## src/rtl/spi_host_master.sv

```systemverilog
// spi_host_master: turns a valid/ready register command into one 16-bit SPI mode-0 frame and returns the data byte.
// Define SPI_HOST_WRVERIFY_EN to follow every write with an automatic readback frame and a compare.
module spi_host_master #(
    parameter int CLK_DIV = 2,
    parameter int GAP_CYC = 2
) (
    input  logic       clk,
    input  logic       rst_n,
    input  logic       cmd_valid,
    output logic       cmd_ready,
    input  logic       cmd_write,
    input  logic [5:0] cmd_addr,
    input  logic [7:0] cmd_wdata,
    output logic       rsp_valid,
    output logic [7:0] rsp_rdata,
    output logic       rsp_mismatch,
    output logic       busy,
    output logic       sclk,
    output logic       cs_n,
    output logic       mosi,
    input  logic       miso
);
    typedef enum logic [2:0] {IDLE, SETUP, SHIFT, HOLD, GAP} state_t;
    localparam int CW = 16;
    localparam logic [CW-1:0] DIV_END = CW'(CLK_DIV - 1);
    localparam logic [CW-1:0] GAP_END = CW'(GAP_CYC - 1);

    state_t state, nxt;
    logic [CW-1:0] cnt;
    logic [4:0] half;
    logic [15:0] tx;
    logic [7:0] rx;
    logic [15:0] rb_frame;
    logic accept, div_end, rise, fall, frame_done, reload, verify, rb_start;

    assign cmd_ready = state == IDLE;
    assign busy = ~cmd_ready;
    assign mosi = tx[15];
    assign accept = cmd_valid && cmd_ready;
    assign div_end = cnt == DIV_END;
    // SETUP ends with the first rising edge; even halves are high, the last half stays low
    assign rise = div_end && (state == SETUP || (state == SHIFT && half[0] && half != 5'd31));
    assign fall = div_end && state == SHIFT && !half[0];
    assign frame_done = div_end && state == HOLD;
    assign rb_start = state == GAP && nxt == SETUP;
    assign reload = state == IDLE || state != nxt || (state == SHIFT && div_end);

    always_comb begin
        nxt = state;
        case (state)
            IDLE:    nxt = accept ? SETUP : IDLE;
            SETUP:   nxt = div_end ? SHIFT : SETUP;
            SHIFT:   nxt = (div_end && half == 5'd31) ? HOLD : SHIFT;
            HOLD:    nxt = div_end ? GAP : HOLD;
            GAP:     nxt = cnt == GAP_END ? (verify ? SETUP : IDLE) : GAP;
            default: nxt = IDLE;
        endcase
    end

    always_ff @(posedge clk or negedge rst_n) begin
        if (!rst_n) state <= IDLE;
        else state <= nxt;
    end

    always_ff @(posedge clk or negedge rst_n) begin
        if (!rst_n) begin
            cnt       <= '0;
            half      <= '0;
            tx        <= '0;
            rx        <= '0;
            sclk      <= 1'b0;
            cs_n      <= 1'b1;
            rsp_valid <= 1'b0;
            rsp_rdata <= '0;
        end else begin
            cnt       <= reload ? '0 : cnt + CW'(1);
            half      <= state != SHIFT ? 5'd0 : half + {4'd0, div_end};
            tx        <= accept ? {cmd_write, 1'b0, cmd_addr, cmd_write ? cmd_wdata : 8'h00}
                       : rb_start ? rb_frame : fall ? {tx[14:0], 1'b0} : tx;
            rx        <= rise ? {rx[6:0], miso} : rx;
            sclk      <= rise ? 1'b1 : fall ? 1'b0 : sclk;
            cs_n      <= !(nxt == SETUP || nxt == SHIFT || nxt == HOLD);
            rsp_valid <= frame_done && !verify;
            rsp_rdata <= (frame_done && !verify) ? rx : rsp_rdata;
        end
    end

`ifdef SPI_HOST_WRVERIFY_EN
    logic [5:0] addr;
    logic [7:0] wdata;
    logic wr;

    always_ff @(posedge clk or negedge rst_n) begin
        if (!rst_n) begin
            verify       <= 1'b0;
            wr           <= 1'b0;
            addr         <= '0;
            wdata        <= '0;
            rsp_mismatch <= 1'b0;
        end else begin
            verify       <= accept ? cmd_write : rb_start ? 1'b0 : verify;
            wr           <= accept ? cmd_write : wr;
            addr         <= accept ? cmd_addr : addr;
            wdata        <= accept ? cmd_wdata : wdata;
            rsp_mismatch <= (frame_done && !verify) ? (wr && rx != wdata) : rsp_mismatch;
        end
    end

    assign rb_frame = {2'b00, addr, 8'h00};
`else
    assign verify = 1'b0;
    assign rb_frame = 16'h0000;
    assign rsp_mismatch = 1'b0;
`endif
endmodule

```

## config.mk

```make
export PLATFORM = asap7
export DESIGN_NAME = spi_host_master
export DESIGN_NICKNAME = d
export VERILOG_FILES = /design/src/rtl/spi_host_master.sv
export SDC_FILE = /design/constraint.sdc
export NUM_CORES = 1
export LEC_CHECK = 0
export ABC_AREA = 1
export BUFFER_PORTS_ARGS = -buffer_cell BUFx4_ASAP7_75t_R
export CAP_MARGIN = 0
export CORE_MARGIN = 0.75
export CORE_UTILIZATION = 30
export CORNER = TC
export DETAILED_ROUTE_END_ITERATION = 7
export GPL_TIMING_DRIVEN = 0
export HOLD_SLACK_MARGIN = 5.0
export SLEW_MARGIN = 20
export SYNTH_ARGS = -nofsm -noshare
export SYNTH_HDL_FRONTEND = slang
export SYNTH_SLANG_ARGS = --single-unit
```

## constraint.sdc

```tcl
# times in ps, capacitances in fF
create_clock -name clk -period 380 [get_ports clk]
set_input_delay 38 -clock clk [delete_from_list [all_inputs] [get_ports clk]]
set_output_delay 38 -clock clk [all_outputs]
set_load 10 [all_outputs]
```

== Yosys cells after proc, flatten, opt, wreduce, memory -nomap -nowiden ==
Index checks and enable logic that the tools add are counted.
Word-level totals
  bits in registers: 59
  input bits: 19
  logic and storage cells: 57
Cells by class
  reductions and logical operators: 19
  bitwise logic cells: 1
  equality and inequality tests: 12
  muxes and demuxes: 14
  add/sub/neg operators: 2
Operators with widths (number)
  $mux W16: 4
  $add A16 B1 Y16 const B: 1
  $eq A16 B1 Y1 const B: 1
  $pmux W3 S5: 1
  $eq A3 B2 Y1 const B: 4
  $logic_and A1 B1 Y1: 9
  $mux W8: 1
  $eq A3 B1 Y1 const B: 2
  $mux W3: 2
  $add A5 B1 Y5: 1
  $eq A5 B5 Y1 const B: 1
  $logic_or A1 B1 Y1: 5
  $mux W5: 1
  $ne A5 B5 Y1 const B: 1
  $mux W1: 4
  $eq A3 B3 Y1 const B: 1
  $logic_not A3 Y1: 1
  $ne A3 B2 Y1 const B: 1
  $ne A3 B3 Y1: 1
  $reduce_bool A3 Y1: 1
  $logic_not A1 Y1: 2
  $mux W2: 1
  $reduce_bool A2 Y1: 1
  $not A1 Y1: 1

== Longest topological paths before layout ==
Gate-level depths: netlist of run 1.
  word-level depth: 8
  mapped depth: 9

== Worst setup path before layout of run 1 ==
Ideal clock, no wire load.
  path kind: reg2reg
  from: register state[2]
  to: register tx[4]
  setup slack: 95.5 ps
  library setup time: 22.0 ps
  stages on the path, launching flop included: 8
  arrival time: 262.5 ps
  data required time: 358.0 ps
  cells stage by stage: DFFASRHQNx1 AND3x1 BUFx3 AND3x1 BUFx3 AO21x1 NAND2x1 NAND2x2
On the way
  word-level cells in the longest chain between the ends: 8
  elaborated cells on any way between the ends: 15
  classes of those cells: 5 x eq/ne; 4 x mux; 6 x reduce/logical
Ends and longest elaborated chain
  start: declaration: RTL line 28  | state_t state, nxt;
  start signal: assignment: RTL line 62  | else state <= nxt;
  $logic_not A3 Y1 *: RTL line 36  | assign cmd_ready = state == IDLE;
  named net cmd_ready: RTL line 10  | output logic cmd_ready,
  $logic_and A1 B1 Y1: RTL line 39  | assign accept = cmd_valid && cmd_ready;
  $mux W1: RTL line 51  | IDLE: nxt = accept ? SETUP : IDLE;
  $pmux W3 S5: RTL line 50  | case (state)
  $eq A3 B1 Y1: RTL line 45  | assign rb_start = state == GAP && nxt == SETUP;
  $logic_and A1 B1 Y1: RTL line 45
  $mux W16: RTL line 79  | : rb_start ? rb_frame : fall ? {tx[14:0], 1'b0} : tx;
  $mux W16: RTL line 78  | tx <= accept ? {cmd_write, 1'b0, cmd_addr, cmd_write ? cmd_wdata : 8'h00}
  end signal: assignment: RTL line 78
  end: declaration: RTL line 31  | logic [15:0] tx;
The timed path passes the listed nets; every way through them passes the cells marked *.
A chain may end at the register's enable or synchronous reset.

== Worst setup path after layout of run 1 ==
  from: register state[1]
  to: register tx[10]
On the way
  word-level cells in the longest chain between the ends: 8
  elaborated cells on any way between the ends: 15
  classes of those cells: 5 x eq/ne; 4 x mux; 6 x reduce/logical
Ends and longest elaborated chain (RTL line)
  $logic_not A3 Y1: 36, 50
  $logic_and A1 B1 Y1: 39
  $mux W1: 51
  $pmux W3 S5: 50
  $eq A3 B1 Y1: 45
  $logic_and A1 B1 Y1: 45
  $mux W16: 79
  $mux W16: 78
Parallel ways exist; a longest one is shown, timed or not.

==> reports/qor.csv, run 1 <==
stage,metric,value,unit
power_and_ir_drop,worst vdd ir,1700,µV
timing,unrepaired setup endpoints after global routing,false,
setup_path,CP endpoint kind,flop,
yosys,"Top FF cell, synth",DFFASRHQNx1,
grt,first-pass GRT wire length,1310,µm
clock_tree,post-CTS sizing,0,
yosys,post-synthesis cell count,362,
yosys,syn avg cell area,0.140,µm²
timing,Max Slew Vio Count,0,
routing,total wire length,765,µm
floorplan,site row count,47,
power_and_ir_drop,pwr dens,4500,nW/µm²
yosys,share of the synthesized area in the top cell type,44.0,%
placed_design,PortBufs,32,
setup_path,Critical Path Start,state[1]$_DFF_PN0_,
floorplan,Die H,14.5,µm
floorplan,I/O pins,34,
placed_design,dpl cells,546,
grt,Tot GR Track Use,4.91,%
setup_path,WP data arrival,356,ps
clock_tree,H-tree levels,3,
clock_tree,CTS tree,built,
yosys,register area share after synthesis,44.0,%
setup_path,"reg-to-reg slack, setup",69,ps
cells_and_area,fin cells,565,
placed_design,HPWL Detailed,563,µm
setup_path,worst r2r src,state[1]$_DFF_PN0_,
clock_tree,clock root buffer,BUFx4,
setup_path,Reg2Reg Capture Point,tx[10]$_DFFE_PN0P_,
grt,largest net degree at the start of global routing,60,
setup_path,CP endpoint,tx[10]$_DFFE_PN0P_,
timing,Tmin final,311,ps
setup_path,maximum fanout along the worst path,10,
timing,Setup Viol. Count Final,0,
placed_design,DP Area,59.4,µm²
floorplan,Die ar.,211,µm²
setup_path,crit path launch type,flop,
floorplan,Chip Width,14.5,µm
yosys,Seq cells post-synth,59,
setup_path,Reg2Reg Depth,9,
timing,post-route setup TNS,0,ps
clock_tree,Max Root-Sink Buffers,2,
cells_and_area,"commonest non-fill, non-tap cell in the layout",NAND2x1,
routing,Routed Antenna Nets,0,
yosys,leading area contributor after synthesis,DFFASRHQNx1,
timing,Max-slew headroom,45.9,%
cells_and_area,Nets,485,
cells_and_area,share of post-route cells with drive strength above 1,27.6,%
routing,DRC violations left,0,
floorplan,core area,164,µm²
grt,gr ovfl total,0,
cells_and_area,Area growth syn-to-layout,20.7,%
clock_tree,clock sinks,59,
floorplan,Initial Utilization,30.9,%
routing,vias per inst,5.32,
placed_design,RD Place Congestion,0.519,
clock_tree,clock transition at the registers of the reported paths,20,ps
yosys,Area contributors post-synth,"DFFASRHQNx1 44%, NAND2x1 14%, NAND2x2 7.2%",
worst_hold_path,Worst Hold Class,primary input to asynchronous set/reset pin,
power_and_ir_drop,Static Leak,51.6,nW
routing,drt first pass iters,2,
routing,Vias,3005,
routing,initial DRC count,50,
timing,final hold vios,0,
timing,FMAX,3210,MHz
cells_and_area,antenna diode count,0,
timing,Layout Skew,4.08,ps
clock_tree,CTS Buf Count,9,
cells_and_area,"commonest non-fill, non-tap cells in the layout","81 x NAND2x1, 59 x DFFASRHQNx1, 59 x TIEHIx1, 56 x INVx1, 41 x BUFx4",
cells_and_area,Post-Layout Inst Area,61.4,µm²
setup_path,critical setup path kind,flop to flop,
routing,Avg WL per Cell,1.35,µm
yosys,"Warnings, synthesis",1,
yosys,asr flop ratio synth,100,%
clock_tree,Post-CTS Setup Bufs,0,
run_status,status,"finished, final reports clean",
cells_and_area,Final Core Density,37.3,%
timing,crit share post-route,81.9,%
grt,vias in the first global route,2924,
clock_tree,CTS hold repair buffers,3,
timing,slew of the pin with the lowest slew margin,173,ps
clock_tree,Worst-Skew Late Latency,62,ps
yosys,"Cell Area, Synth",50.8,µm²
setup_path,Worst EP required,424,ps
yosys,Netlist cell types,31,
flow_run,max_cap viols,0,
==> cells in the mapped netlist (2+ instances only) <==
library cell   n
DFFASRHQNx1   59
BUFx3          2
NOR2x1        29
AND3x4         7
AO21x2         8
NAND2x1       81
OR3x1          4
AND3x1        14
NOR3x1         3
AND2x2        12
AO21x1        17
INVx4          3
BUFx6f         2
BUFx12f        2
INVx1         56
AOI21x1        5
BUFx2          2
XNOR2x2        2
OAI21x1       11
OA21x2         5
NAND2x2       25
NOR2x2         4
==> through the flow <==
| step | hold slack, ps | setup slack [ps] | power [mW] |
|---|---|---|---|
| 6_report | 14.6 | 68.7 | 0.276 |
| 5_1_grt | 16.1 | 56.2 | 0.289 |
| 4_1_cts | 17.1 | 69.3 | 0.280 |
| 3_5_place_dp | 57.5 | 71.9 | 0.135 |
| 3_3_place_gp | 56.5 | 73.5 | 0.135 |
| 2_1_floorplan | 11.3 | 95.5 | 0.125 |
==> worst max-delay path, cell delays in order, from the launching register on <==
cell and delay [ps]:
DFFASRHQNx1 82, INVx4 17, NAND2x2 17, NOR2x2 29, INVx3 15, NOR3x1 25, AOI21x1 38, BUFx6f 34
NAND2x1 16, NAND2x2 14
==> final cells by class <==
| type | instances | area [µm²] |
|---|---|---|
| clock inverter | 3 | 0.233 |
| sequential | 59 | 22.4 |
| tap | 94 | 2.74 |
| buffer | 8 | 1.14 |
| timing repair buffer | 35 | 3.48 |
| fill | 803 | 103 |
| clock buffer | 13 | 1.55 |
| inverter | 61 | 2.84 |
| multi-input combinational | 232 | 24.4 |
| tie | 60 | 2.62 |
==> sequential cells by signal, summed over array words and instances, names as in the netlist <==
register and cells:
cnt 16, cs_n 1, half 5, rsp_rdata 8, rsp_valid 1, rx 8, sclk 1, state 3
tx 16
==> kinds of logic (layout without fill, tap and decap cells) <==
logic type             after synthesis  count (layout)  share of synthesized area, %
AND/OR/NAND/NOR                    183             183                          37.8
buffers and inverters               69             120                          7.83
flip-flops                          59              59                          44.0
AO/OA/AOI/OAI                       46              46                          9.21
XOR/XNOR                             3               3                         0.947
other                                2              60                         0.172
==> worst min path at each step <==
| stage | slack (ps) | to | start |
|---|---|---|---|
| after detailed placement | 58 | tx[14]$_DFFE_PN0P_ | tx[14]$_DFFE_PN0P_ |
| after CTS | 17 | cnt[4]$_DFF_PN0_ | rst_n |
| after floorplan | 11 | cs_n$_DFF_PN1_ | rst_n |
| after global placement | 56 | tx[14]$_DFFE_PN0P_ | tx[14]$_DFFE_PN0P_ |
| after global routing | 16 | rx[0]$_DFFE_PN0P_ | miso |
| final | 15 | cnt[3]$_DFF_PN0_ | rst_n |
==> power by group <==
group	leakage, nW	switching [mW]	internal [mW]
logic	40.3	0.0116	0.00587
registers	9.12	0.000911	0.114
clock network	2.18	0.0679	0.0766
total	51.6	0.0804	0.196
==> per-layer routing <==
metal	part of all wire (%)	vias up	routed length, µm	global-route usage, %
M1	-	1243	-	-
M2	42	1642	322	10.9
M3	48	95	370	9.33
M4	6.3	25	48	2.08
M5	3.0	0	23	1.80
M6	0	0	0	0
M7	0	-	0	0
Power figures use the tool's default switching activity.
==> run 2, diff against run 1 <==
clock period = 290 ps   (was 380 ps; I/O delays follow)
==> run 2 against run 1 <==
Net effect:
- clock-buffer cell count did not move
- first-iteration DRC count is 18% lower
- highest routed layer unchanged
- register-to-register slack lost 58 ps
- sequential power is 32% higher
- fmax increased by 11%
- utilization up 1.6 points
- critical path depth is the same
- total power is 31% higher
- non-clock buffer count is 22 higher
- sequential share of layout area decreased by 1.5 points
- clock power is 32% higher
==> reports/qor.csv, run 2 (synthesis gave the netlist of run 1 again) <==
stage,metric,value,unit,change
run_status,status,"finished, final reports clean",,unchanged
routing,Vias,3134,,was 3005
placed_design,dpl cells,546,,unchanged
grt,first-pass GRT wire length,1350,µm,was 1310 µm
clock_tree,Max Root-Sink Buffers,2,,unchanged
clock_tree,clock transition at the registers of the reported paths,20,ps,about the same
routing,drt first pass iters,2,,unchanged
cells_and_area,Largest regs,"cnt x16, tx x16",,unchanged
grt,Tot GR Track Use,5.05,%,was 4.91%
routing,Top Layer Used,M5,,unchanged
placed_design,HPWL Detailed,563,µm,unchanged
timing,unrepaired setup endpoints after global routing,true,,was false
timing,slew of the pin with the lowest slew margin,178,ps,was 173 ps
grt,gr ovfl total,0,,unchanged
floorplan,I/O pins,34,,unchanged
clock_tree,Worst-Skew Late Latency,62,ps,about the same
placed_design,PortBufs,32,,unchanged
setup_path,WP data arrival,325,ps,was 356 ps
worst_hold_path,Worst Hold Class,primary input to asynchronous set/reset pin,,unchanged
timing,FMAX,3580,MHz,was 3210 MHz
routing,Routed Antenna Nets,0,,unchanged
cells_and_area,"commonest non-fill, non-tap cell in the layout",NAND2x1,,unchanged
timing,Max Slew Vio Count,0,,unchanged
floorplan,Die ar.,211,µm²,unchanged
routing,M3 WL,383,µm,was 370 µm
routing,M2 WL,335,µm,was 322 µm
routing,Avg WL per Cell,1.35,µm,about the same
timing,crit share post-route,96.4,%,was 81.9%
cells_and_area,share of post-route cells with drive strength above 1,31.6,%,was 27.6%
floorplan,Die H,14.5,µm,unchanged
cells_and_area,# fillers,819,,was 803
cells_and_area,Post-Layout Inst Area,64.0,µm²,was 61.4 µm²
placed_design,worst slack at placement,-18.1,ps,was 71.9 ps
clock_tree,CTS tree,built,,unchanged
cells_and_area,antenna diode count,0,,unchanged
setup_path,critical setup path kind,flop to flop,,unchanged
clock_tree,H-tree levels,3,,unchanged
routing,DRC violations left,0,,unchanged
grt,vias in the first global route,3015,,was 2924
setup_path,CP endpoint kind,flop,,unchanged
floorplan,Chip Width,14.5,µm,unchanged
clock_tree,clock root buffer,BUFx4,,unchanged
floorplan,site row count,47,,unchanged
cells_and_area,Nets,507,,was 485
setup_path,maximum fanout along the worst path,10,,unchanged
grt,largest net degree at the start of global routing,60,,unchanged
timing,final hold vios,0,,unchanged
routing,initial DRC count,41,,was 50
power_and_ir_drop,worst vdd ir,2250,µV,was 1700 µV
routing,vias per inst,5.34,,was 5.32
flow_run,max_cap viols,0,,unchanged
timing,Layout Skew,4.10,ps,was 4.08 ps
floorplan,Initial Utilization,30.9,%,unchanged
timing,Tmin final,280,ps,was 311 ps
timing,Setup Viol. Count Final,0,,unchanged
clock_tree,CTS Buf Count,9,,unchanged
setup_path,Worst EP required,335,ps,was 424 ps
routing,total wire length,791,µm,was 765 µm
power_and_ir_drop,Static Leak,58.0,nW,was 51.6 nW
placed_design,DP Area,59.4,µm²,unchanged
cells_and_area,fin cells,587,,was 565
placed_design,RD Place Congestion,0.519,,unchanged
clock_tree,clock sinks,59,,unchanged
setup_path,crit path launch type,flop,,unchanged
cells_and_area,Area growth syn-to-layout,25.8,%,was 20.7%
routing,WL M4,49,µm,was 48 µm
timing,post-route worst setup slack,10.4,ps,was 68.7 ps
cells_and_area,"commonest non-fill, non-tap cells in the layout","79 x NAND2x1, 59 x DFFASRHQNx1, 59 x TIEHIx1, 56 x INVx1, 40 x BUFx4",,"was 81 x NAND2x1, 59 x DFFASRHQNx1, 59 x TIEHIx1, 56 x INVx1, 41 x BUFx4"
cells_and_area,Final Core Density,38.9,%,was 37.3%
power_and_ir_drop,pwr dens,5670,nW/µm²,was 4500 nW/µm²
floorplan,core area,164,µm²,unchanged
timing,Max-slew headroom,44.3,%,was 45.9%
-- run 2: final cells by class --
type	count	area [µm²]	area share [%]
plain buffers	8	1.20	1.87
multi-input cells	232	24.6	38.5
repair buffers	57	5.77	9.03
inverters	61	2.84	4.44
tie cells	60	2.62	4.10
flip-flops and latches	59	22.4	35.0
well taps	94	2.74	4.29
clock buffers	13	1.55	2.42
clock inverters	3	0.233	0.365
-- run 2: path summary, 6_finish.rpt --
path | slack, ps | depth (start not counted) | endpoint | from
worst max register to register | 10 | 9 | tx[10]$_DFFE_PN0P_ | state[1]$_DFF_PN0_
worst min-delay path | 6 | 2 | cnt[4]$_DFF_PN0_ | rst_n
max in group asynchronous | 196 | 2 | cs_n$_DFF_PN1_ | rst_n
min in group clk | 12 | 4 | rx[0]$_DFFE_PN0P_ | miso
worst max-delay path | 10 | 9 | tx[10]$_DFFE_PN0P_ | state[1]$_DFF_PN0_
worst min register to register | 57 | 1 | tx[14]$_DFFE_PN0P_ | tx[14]$_DFFE_PN0P_
-- run 2: power breakdown --
part | internal [mW] | total (mW) | switching (mW)
sequential | 0.149 | 0.150 | 0.00120
combinational | 0.00769 | 0.0231 | 0.0153
clock | 0.100 | 0.190 | 0.0896
total | 0.257 | 0.363 | 0.106
-- run 2: critical path, cell delays in order, from the launching register on --
cell and delay (ps):
DFFASRHQNx1 76, INVx4 15, NAND2x2 17, NOR2x2 26, INVx3 15, NOR3x1 25
AOI21x1 24, BUFx6f 28, NAND2x1 16, NAND2x2 14
-- run 2: routing by layer --
layer  GRT usage [%]  vias to the layer above
M2              11.4                     1721
M6                 0                        0
M4              2.08                       25
M5              1.80                        0
M7                 0                        -
M1                 -                     1287
M3              9.50                      101
-- run 2: per-stage QoR --
stage	setup TNS, ps	hold WS, ps	power [mW]
global placement	-435	56.5	0.177
floorplan	0	2.33	0.164
CTS	-2.21	8.07	0.367
global route	-0.356	6.84	0.379
detailed placement	-515	57.5	0.177
finish	0	5.88	0.363
-- run 2: repair_timing --
item / CTS / global route
hold endpoints to repair: 60 / 0
setup endpoints to repair: 40 / 33
setup buffers: 18 / 4
hold buffers: 3 / 0
pin swaps: 4 / 5
gates resized for setup: 2 / 5
